`config.mk`:
```
export PLATFORM = asap7
export DESIGN_NAME = elelock_seq_flat
export DESIGN_NICKNAME = d
export VERILOG_FILES = /design/src/rtl/elelock_seq_if.sv /design/src/rtl/elelock_seq.sv /design/src/flat_wrapper.sv
export SDC_FILE = /design/constraint.sdc
export NUM_CORES = 1
export LEC_CHECK = 0
export BUFFER_PORTS_ARGS = -buffer_cell BUFx4_ASAP7_75t_R
export CORE_ASPECT_RATIO = 0.75
export CORE_MARGIN = 1
export CORE_UTILIZATION = 40
export CORNER = BC
export CTS_CLUSTER_DIAMETER = 20
export DETAILED_ROUTE_END_ITERATION = 7
export HOLD_SLACK_MARGIN = 3.0
export SLEW_MARGIN = 20
export SYNTH_ARGS = -nofsm -noshare
export SYNTH_HDL_FRONTEND = slang
export SYNTH_SLANG_ARGS = --single-unit
```
`constraint.sdc`:
```
# times in ps, capacitances in fF
create_clock -name clk -period 240 [get_ports clk]
set_input_delay 60 -clock clk [delete_from_list [all_inputs] [get_ports clk]]
set_output_delay 60 -clock clk [all_outputs]
set_load 0.5 [all_outputs]
```
`src/rtl/elelock_seq_if.sv`:
```
// Keypad-side and actuator-side signals of the multi-digit lock.
// The testbench drives through the master modport; the lock core uses the slave modport.
interface elelock_seq_if;
   logic [9:0] tenkey;
   logic       close;
   logic       lock;
   logic       alarm;
   logic [3:0] digit_cnt;
   logic [3:0] fail_cnt;

   modport master (output tenkey, output close,
                   input  lock, input alarm, input digit_cnt, input fail_cnt);
   modport slave  (input  tenkey, input close,
                   output lock, output alarm, output digit_cnt, output fail_cnt);
endinterface

```
`src/rtl/elelock_seq.sv`:
```
// Multi-digit keypad lock: collects a DIGITS-long BCD code, checks it against SECRET,
// and after MAX_FAIL consecutive misses holds a timed alarm lockout.
module elelock_seq #(
   parameter int                  DIGITS         = 4,
   parameter logic [4*DIGITS-1:0] SECRET         = 16'h7777,
   parameter int                  MAX_FAIL       = 3,
   parameter int                  LOCKOUT_CYCLES = 16
) (
   input  logic         clk,
   input  logic         rst_n,
   elelock_seq_if.slave bus
);

   typedef enum logic [1:0] {
      S_ENTRY   = 2'd0,
      S_CHECK   = 2'd1,
      S_OPEN    = 2'd2,
      S_LOCKOUT = 2'd3
   } state_t;

   localparam logic [15:0] TIMER_LOAD = 16'(LOCKOUT_CYCLES - 1);
   localparam logic [3:0]  DIGITS_W   = 4'(DIGITS);
   localparam logic [4:0]  MAX_FAIL_W = 5'(MAX_FAIL);

   state_t                state_reg,     state_next;
   logic [4*DIGITS-1:0]   buffer_reg,    buffer_next;
   logic [3:0]            digit_cnt_reg, digit_cnt_next;
   logic [3:0]            fail_cnt_reg,  fail_cnt_next;
   logic [15:0]           timer_reg,     timer_next;
   logic [9:0]            prev_key_reg;

   logic                  key_onehot;
   logic                  key_accept;
   logic [3:0]            key_digit;
   logic [4*DIGITS-1:0]   buffer_shift;
   logic [4:0]            fail_inc;

   // Only a clean one-hot press that follows an all-zero cycle counts as a keystroke.
   assign key_onehot = (bus.tenkey != 10'd0) && ((bus.tenkey & (bus.tenkey - 10'd1)) == 10'd0);
   assign key_accept = key_onehot && (prev_key_reg == 10'd0);
   assign fail_inc   = {1'b0, fail_cnt_reg} + 5'd1;

   always_comb begin
      key_digit = 4'd0;
      for (int i = 0; i < 10; i++) begin
         if (bus.tenkey[i]) key_digit = 4'(i);
      end
   end

   generate
      if (DIGITS == 1) begin : g_shift_single
         assign buffer_shift = key_digit;
      end else begin : g_shift_multi
         assign buffer_shift = {buffer_reg[4*DIGITS-5:0], key_digit};
      end
   endgenerate

   always_ff @(posedge clk or negedge rst_n) begin
      if (!rst_n) begin
         state_reg     <= S_ENTRY;
         buffer_reg    <= '0;
         digit_cnt_reg <= 4'd0;
         fail_cnt_reg  <= 4'd0;
         timer_reg     <= 16'd0;
         prev_key_reg  <= 10'd0;
      end else begin
         state_reg     <= state_next;
         buffer_reg    <= buffer_next;
         digit_cnt_reg <= digit_cnt_next;
         fail_cnt_reg  <= fail_cnt_next;
         timer_reg     <= timer_next;
         prev_key_reg  <= bus.tenkey;
      end
   end

   always_comb begin
      state_next     = state_reg;
      buffer_next    = buffer_reg;
      digit_cnt_next = digit_cnt_reg;
      fail_cnt_next  = fail_cnt_reg;
      timer_next     = timer_reg;
      case (state_reg)
         S_ENTRY: begin
            // close wins over a simultaneous key, which is dropped
            if (bus.close) begin
               buffer_next    = '0;
               digit_cnt_next = 4'd0;
            end else if (key_accept) begin
               buffer_next    = buffer_shift;
               digit_cnt_next = digit_cnt_reg + 4'd1;
               if (digit_cnt_reg + 4'd1 == DIGITS_W) state_next = S_CHECK;
            end
         end
         S_CHECK: begin
            if (buffer_reg == SECRET) begin
               state_next    = S_OPEN;
               fail_cnt_next = 4'd0;
            end else begin
               buffer_next    = '0;
               digit_cnt_next = 4'd0;
               if (fail_inc <= MAX_FAIL_W) fail_cnt_next = fail_inc[3:0];
               if (fail_inc == MAX_FAIL_W) begin
                  state_next = S_LOCKOUT;
                  timer_next = TIMER_LOAD;
               end else begin
                  state_next = S_ENTRY;
               end
            end
         end
         S_OPEN: begin
            if (bus.close) begin
               state_next     = S_ENTRY;
               buffer_next    = '0;
               digit_cnt_next = 4'd0;
            end
         end
         S_LOCKOUT: begin
            if (timer_reg == 16'd0) begin
               state_next    = S_ENTRY;
               fail_cnt_next = 4'd0;
            end else begin
               timer_next = timer_reg - 16'd1;
            end
         end
         default: state_next = S_ENTRY;
      endcase
   end

   assign bus.lock      = (state_reg != S_OPEN);
   assign bus.alarm     = (state_reg == S_LOCKOUT);
   assign bus.digit_cnt = digit_cnt_reg;
   assign bus.fail_cnt  = fail_cnt_reg;

endmodule

```
`src/flat_wrapper.sv`:
```
// flat-port wrapper written by rule: the top's interface ports become plain ports
module elelock_seq_flat 
#(
   parameter int                  DIGITS         = 4,
   parameter logic [4*DIGITS-1:0] SECRET         = 16'h7777,
   parameter int                  MAX_FAIL       = 3,
   parameter int                  LOCKOUT_CYCLES = 16
)
  (clk, rst_n, bus_tenkey, bus_close, bus_lock, bus_alarm, bus_digit_cnt, bus_fail_cnt);
  elelock_seq_if bus_i ();
  input  logic clk;
  input  logic rst_n;
  input wire logic [$bits(bus_i.tenkey)-1:0] bus_tenkey;
  input wire logic [$bits(bus_i.close)-1:0] bus_close;
  output wire logic [$bits(bus_i.lock)-1:0] bus_lock;
  output wire logic [$bits(bus_i.alarm)-1:0] bus_alarm;
  output wire logic [$bits(bus_i.digit_cnt)-1:0] bus_digit_cnt;
  output wire logic [$bits(bus_i.fail_cnt)-1:0] bus_fail_cnt;
  assign bus_i.tenkey = bus_tenkey;
  assign bus_i.close = bus_close;
  assign bus_lock = bus_i.lock;
  assign bus_alarm = bus_i.alarm;
  assign bus_digit_cnt = bus_i.digit_cnt;
  assign bus_fail_cnt = bus_i.fail_cnt;
  elelock_seq #(.DIGITS(DIGITS), .SECRET(SECRET), .MAX_FAIL(MAX_FAIL), .LOCKOUT_CYCLES(LOCKOUT_CYCLES)) u_core (.clk(clk), .rst_n(rst_n), .bus(bus_i));
endmodule
```
# == Word level (Yosys, flattened, before mapping) ==
# Index checks and enable logic that the tools add are counted.
# classes
muxes,35
bitwise,1
magnitude_cmp,1
n_eq_ne,17
n_addsub,4
n_reduce_logical,13
# op_table
operator,n
$mux 16,7
$mux 4,15
$pmux 16 s3,1
$pmux 16 s2,1
$logic_not 10->1,2
$eq 16x15->1 const B,1
$logic_not 16->1,1
$sub 16x1->16 const B,1
$mux 2,7
$pmux 4 s3,1
$and 10x10->10,1
$ne 2x2->1 const B,5
$reduce_bool 10->1,1
$sub 10x1->10 const B,1
$ne 2x1->1 const B,4
$pmux 2 s4,1
$pmux 4 s2,1
$reduce_and 4->1,2
$add 4x1->5 const B,1
$eq 5x2->1 const B,1
$le 5x2->1 const B,1
$reduce_and 5->1,1
$add 4x1->4 const B,1
$eq 2x2->1 const B,2
other kinds (10),11
# totals
word_cells,77
reg_bits,52
output_inout_bits,10
inputBits,13

# == Depth between registers and ports, before layout ==
# Gate-level depths: netlist (run 1).
# logic_depth
word_depth,12
mapped_depth,9

# == Worst setup path before layout (run 1) ==
# No wires, ideal clock.
# synth_path
path_type,in2reg
from,input bus_tenkey[0]
to,register u_core.buffer_reg[11]
path_stages,7
path_buffers,1
path_slack_ps,21.8
setup_ps,15.1
arrival_time_ps,203.1
path_cell_list,OR4x1 OR2x2 XNOR2x1 AO31x2 BUFx3 OA211x2 AOI21x1
# synth_between
elab_chain_cells,7
# synth_rtl
element,line,rtl
"start, declared",flat_wrapper.sv:13,input wire logic [$bits(bus_i.tenkey)-1:0] bus_tenkey;
$sub 10x1->10,elelock_seq.sv:39,assign key_onehot = (bus.tenkey != 10'd0) && ((bus.tenkey & (bus.tenkey - 10'd1)) == 10'd0);
$and 10x10->10,elelock_seq.sv:39,
$logic_not 10->1,elelock_seq.sv:39,
$logic_and 1x1->1 *,elelock_seq.sv:39,
$logic_and 1x1->1 *,elelock_seq.sv:40,assign key_accept = key_onehot && (prev_key_reg == 10'd0);
$ne 3x2->1 (no source line) *,-,
$reduce_and 4->1 (no source line) *,-,
"end signal, assigned",elelock_seq.sv:68,buffer_reg <= buffer_next;
"end, declared",elelock_seq.sv:26,"logic [4*DIGITS-1:0] buffer_reg, buffer_next;"
# Mark *: on every way between the ends. The rest lies on a longest branch, timed or not.
# A chain may end at the register's enable or synchronous reset.

# == Worst setup path in the final report (run 1) ==
# layout_path
from,register u_core.buffer_reg[11]
to,register u_core.buffer_reg[14]
# layout_between
elab_chain_cells,3
# layout_rtl
element,line,rtl
$eq 16x15->1,elelock_seq.sv:95,if (buffer_reg == SECRET) begin
$ne 2x2->1 (no source line),-,
$reduce_and 4->1 (no source line),-,
# No other way between the ends.

==> impl_results.md, run 1 <==
* Status: complete, no violations
* PwrDens at 10500 mW/mm²
* Final period util at 92.9%
* Gp weighted congestion at 0.526
* Buf/Inv on CP at 1
* First-pass GRT wire length at 1170 µm
* Routed WL at 689 µm
* Gr usage total at 5.99%
* DP Worst Slack at -5.42 ps
* Post-synth ARST share at 100%
* Die ar. at 148 µm²
* Delay-heaviest family, CP: compound AO/OA/AOI/OAI gates
* Crit-path max FO at 22
* Crit. End Element: register
* Most common cell in the synthesized netlist: DFFASRHQNx1
* Final-layout fill cell count at 506
* Final ANT Viol Nets at 0
* Post-synth top area cell: DFFASRHQNx1
* Hold WS at 20.3 ps
* Final hold violations at 0
* Largest net degree at the start of global routing at 53
* Avg Cell Area, Syn at 0.155 µm²
* Max Cap Viol at 0
* Drt initial violations at 47
* Clock sinks at 52
* Clk pwr share at 34.6%
* # IOs at 23
* Row cnt at 32
* Final slew viol count at 0
* Crit path cell chain: INVx1, OR4x1, OR4x2, AO21x2, OA211x2, AOI21x1
* Worst path max stage delay at 51 ps
* Input/output buffers at 22
* Worst-Skew Late Latency at 43 ps
* Internal at 0.353 mW
* Mapped Cells at 266
* Worst Setup Slack, final at 17.0 ps
* Top cells by count, synth: 52 x DFFASRHQNx1, 30 x INVx1, 26 x AOI21x1
* Final setup viols at 0
* Setup crit start kind: register
* Share of the synthesized area in the top cell type at 47.8%
* Ys flop type: DFFASRHQNx1
* Final Non-Filler Cells at 417
* Share of layout cells above drive strength 1 at 27.5%
* Clock buffer depth at 2
* Routed via count at 2743
* M4 usage at 1.92%
* Top Usage Layer GRT: M2
* TritonCTS Buffers at 5
* Sw Ratio at 30.8%
* Peak supply drop at 3360 µV
* Achievable frequency at 4480 MHz
* Flop and latch count out of synthesis at 52
* Initial core utilization at 40.9%
* CTS tree: done
* Critical path type: reg2reg
* P_sw at 0.157 mW
* Core footprint at 101 µm²
* Hold buffers post-CTS at 0
* Root Driver: BUFx4
* WP data required at 269 ps
* First-pass iteration count of the detailed router at 4
* WL/cell at 1.65 µm
* Slew HR at 67.5%
* HPWL Detailed at 510 µm
* M3 Use GR at 10.6%
* Worst Path Arrival at 252 ps
* # DRC at 0
* Netlist cell types at 38
* Chip width at 13.7 µm
* GRT M2 Usage at 15.7%
* Syn. warnings at 1
* RSZ-0062 raised after global routing: false
* Comb power frac at 16.1%
* Vias/cell at 6.58
* CP max-delay cell: DFFASRHQNx1
* Worst clock skew at 3.17 ps
* Final core occ at 48.1%
* Hold Crit Class: in2reg
* Register area share after synthesis at 47.8%
* Cell count after placement at 408
* Actual slew at the worst max-slew pin at 104 ps
* H-tree Lvls at 2
* Top cells by area, synth: DFFASRHQNx1 48%, AOI21x1 7.3%, OA211x2 4.5%
* Post-Syn Area at 41.3 µm²
* Die H at 10.8 µm
* Tmin final at 223 ps
* Nets at 365
* N_diodes at 0
* Congestion Overflow GR at 0
* Leak at 23.5 nW
* Area grow syn2layout at 17.6%
* Vias in the first global route at 2522
* Worst-path clk slew at 21 ps
* Reg power frac at 49.2%
## final timing paths
kind	cells past startpoint	slack, ps	startpoint	to
max	6	17	u_core.buffer_reg[11]	u_core.buffer_reg[14]
min	1	20	bus_tenkey[0]	u_core.prev_key_reg[0]
max reg2reg	6	17	u_core.buffer_reg[11]	u_core.buffer_reg[14]
min reg2reg	1	38	u_core.timer_reg[15]	u_core.timer_reg[15]
max in group asynchronous	1	180	rst_n	u_core.buffer_reg[7]
min in group asynchronous	1	28	rst_n	u_core.timer_reg[3]
## through the flow
step | TNS, ps | total power, mW | cell area, µm²
finish | 0 | 0.510 | 48.5
detailed placement | -86.6 | 0.340 | 47.6
floorplan | 0 | 0.308 | 43.5
global route | 0 | 0.528 | 48.5
global placement | -60.6 | 0.340 | 47.6
CTS | 0 | 0.515 | 48.5
## worst reg2reg max path, stage delays in order (launching register included)
cell	delay, ps
DFFASRHQNx1	51
INVx1	9
OR4x1	26
OR4x2	33
AO21x2	36
OA211x2	46
AOI21x1	10
## cells by family after synthesis
logic type / Yosys count / synth area share, %
buffers and inverters: 44 / 7.53
DFF: 52 / 47.8
other: 1 / 0.106
adders and majority gates: 1 / 0.318
AOI/OAI and AO/OA: 95 / 25.8
and+or+nand+nor: 72 / 18.1
xor gates and xnor gates: 1 / 0.424
## layer usage
metal	routed length (µm)	share of wire [%]	vias to the layer above
M5	11	1.6	0
M3	312	45	102
M4	47	6.8	14
M6	0	0	0
M1	-	-	1070
M2	317	46	1557
M7	0	0	-
## cell type report
cell class	count	area, µm²	share of cell area, %
tie cells	52	2.27	4.69
repair buffers	42	4.11	8.48
well taps	64	1.87	3.85
inverters	30	1.31	2.71
clock buffers	8	0.831	1.71
multi-input cells	169	18.4	37.9
flip-flops and latches	52	19.7	40.6
## power groups by stage
stage                     Combinational, mW  Clock (mW)  Sequential [mW]
final                                0.0823       0.176            0.251
after global routing                 0.0875       0.189            0.252
after CTS                            0.0826       0.181            0.251
after detailed placement             0.0825           0            0.258
after global placement               0.0824           0            0.258
after floorplan                      0.0522           0            0.255
## layout by cell type (no fill, tap or decap), drive strengths merged, types with 2 or more instances in the layout
master | Yosys | routed
AO21 | 25 | 25
OA211 | 16 | 16
OAI22 | 3 | 3
OAI21 | 12 | 12
AND3 | 15 | 15
OR5 | 4 | 4
AND2 | 4 | 4
NAND2 | 6 | 6
OR4 | 9 | 9
TIEHI | 1 | 52
AND5 | 4 | 4
DFFASRHQN | 52 | 52
AND4 | 8 | 8
OR3 | 4 | 4
NOR2 | 10 | 10
AO22 | 2 | 2
BUF | 14 | 50
OA21 | 8 | 8
OR2 | 6 | 6
AOI21 | 26 | 26
INV | 30 | 30
## what timing repair did
| item | 4_1_cts | 5_1_grt |
|---|---|---|
| setup endpoints to repair | 1 | 0 |
| resized for setup | 0 | 0 |
| setup buffers | 1 | 0 |
No activity file was read; power rests on OpenSTA's default activity.
==> inputs of run 2 (changes only) <==
- CORE_ASPECT_RATIO: 0.75 -> 1.5
- MAX_ROUTING_LAYER: unset -> M5
- REMOVE_ABC_BUFFERS: unset -> 1
==> impl_results.md, run 2 (same netlist as run 1, synthesis figures left out) <==
* Area grow syn2layout at 21.2%
* Leak at 24.7 nW (+4.8%)
* Achievable frequency at 4310 MHz (-3.9%)
* Gp weighted congestion at 0.560 (+6.5%)
* Status: complete, no violations
* Worst-path clk slew at 21 ps (about the same)
* Peak supply drop at 4370 µV (+30%)
* Final hold violations at 0 (unchanged)
* Drt initial violations at 56 (+19%)
* Final-layout fill cell count at 558 (+10%)
* Worst-Skew Late Latency at 44 ps (about the same)
* Crit. End Element: output pin
* Critical path type: reg2out
* N_diodes at 0 (unchanged)
* Setup TNS at 0 ps (unchanged)
* Leading cell types in the layout, fill and taps excluded: 52 x DFFASRHQNx1, 52 x TIEHIx1, 30 x INVx1
* Worst Setup Slack, final at 7.87 ps (-9.14 ps)
* First-pass iteration count of the detailed router at 3 (-1)
* Final ANT Viol Nets at 0 (unchanged)
* Core footprint at 100 µm² (-0.39%)
* H-tree Lvls at 2 (unchanged)
* Initial core utilization at 41.1% (+0.16 points)
* RSZ-0062 raised after global routing: false
* Largest net degree at the start of global routing at 53 (unchanged)
* Vias in the first global route at 2679 (+6.2%)
* HPWL Detailed at 554 µm (+8.8%)
* TritonCTS Buffers at 5 (unchanged)
* # DRC at 0 (unchanged)
* Slew HR at 63.9% (-3.6 points)
* WHS Endpoint: u_core.prev_key_reg[1]
* Final setup viols at 0 (unchanged)
* WL/cell at 1.69 µm (+2.4%)
* Worst Path Arrival at 172 ps (-80 ps)
* Nets at 371 (+1.6%)
* Reg-to-Reg Start: u_core.buffer_reg[3]
* Tmin final at 232 ps (+9.14 ps)
* Chip width at 10.3 µm (-25%)
* Vias/cell at 6.27 (-4.6%)
* R2R depth at 6 (unchanged)
* Crit-path max FO at 19 (-14%)
* Row cnt at 45 (+41%)
* Routed via count at 2817 (+2.7%)
* # IOs at 23 (unchanged)
* Setup crit start kind: register
* CTS tree: done
* Share of layout cells above drive strength 1 at 28.7% (+1.2 points)
* DP Worst Slack at -7.10 ps (-1.68 ps)
* Clock buffer depth at 2 (unchanged)
* Hold_sp: bus_tenkey[1]
* Final period util at 96.7% (+3.8 points)
* Max Cap Viol at 0 (unchanged)
* Root Driver: BUFx4
* PwrDens at 10500 mW/mm² (+0.34%)
* WP data required at 180 ps (-89 ps)
* Gr usage total at 8.57% (+2.6 points)
* Final core occ at 49.8% (+1.7 points)
* FF-to-FF End: u_core.bus.digit_cnt[2]
* Actual slew at the worst max-slew pin at 115 ps (+11.5 ps)
* Worst clock skew at 3.22 ps (+0.0459 ps)
* Routed WL at 760 µm (+10%)
* Die ar. at 149 µm² (+0.28%)
* R2r setup slk at 9 ps (-8 ps)
* Congestion Overflow GR at 0 (unchanged)
* Final slew viol count at 0 (unchanged)
* Clock sinks at 52 (unchanged)
* Input/output buffers at 22 (unchanged)
* Die H at 14.4 µm (+34%)
* First-pass GRT wire length at 1280 µm (+9.2%)
* WHS Path Cells at 1 (unchanged)
* Hold Crit Class: in2reg
==> run 2: critical path, cell delays in order (launching register included) <==
cell and delay (ps):
DFFASRHQNx1 51, OR2x2 22, BUFx6f 20, INVx1 14
BUFx4 20
==> run 2: per-stage QoR <==
| stage | total power, mW | hold WS (ps) | cells | cell area, µm² |
|---|---|---|---|---|
| 3_3_place_gp | 0.343 | 37.4 | 438 | 48.9 |
| 2_1_floorplan | 0.305 | 36.1 | 303 | 41.7 |
| 5_1_grt | 0.547 | 16.8 | 449 | 50.0 |
| 4_1_cts | 0.533 | 19.2 | 447 | 49.8 |
| 3_5_place_dp | 0.344 | 38.1 | 438 | 48.9 |
| 6_report | 0.528 | 19.9 | 449 | 50.0 |
==> run 2: worst max-delay path by stage <==
stage / start / depth (start not counted) / slack, ps / end
floorplan: bus_tenkey[0] / 6 / 4 / u_core.bus.digit_cnt[0]
global placement: bus_tenkey[1] / 7 / -5 / u_core.bus.digit_cnt[1]
detailed placement: bus_tenkey[1] / 7 / -7 / u_core.buffer_reg[8]
CTS: u_core.state_reg[0] / 4 / 4 / bus_alarm
global route: u_core.state_reg[0] / 4 / 2 / bus_alarm
finish: u_core.state_reg[0] / 4 / 8 / bus_alarm
==> run 2: layer usage <==
metal,vias to the layer above,wire [µm],GRT usage [%]
M6,0,0,-
M4,12,38,1.39
M7,-,0,-
M1,1081,-,-
M3,114,424,14.8
M2,1610,279,13.6
M5,0,18,2.02
==> run 2: report_power, final <==
part	switching, mW	internal (mW)
combinational	0.0468	0.0393
sequential	0.0145	0.236
clock	0.105	0.0860
==> run 2: area by class of cell <==
class	count	area (µm²)	share of cell area (%)
clock buffers	7	0.816	1.63
clock inverters	1	0.0729	0.146
inverters	30	1.31	2.62
multi-input cells	169	18.4	36.8
flip-flops and latches	52	19.7	39.4
well taps	90	2.62	5.25
tie cells	52	2.27	4.55
repair buffers	48	4.81	9.62
==> run 2: what timing repair did <==
action | in CTS | in global routing
setup buffers | 1 | 2
setup endpoints to repair | 1 | 1
endpoints found under the hold margin | 0 | 0
resized for setup | 0 | 0
pin swaps | 0 | 0
hold buffers | 0 | 0
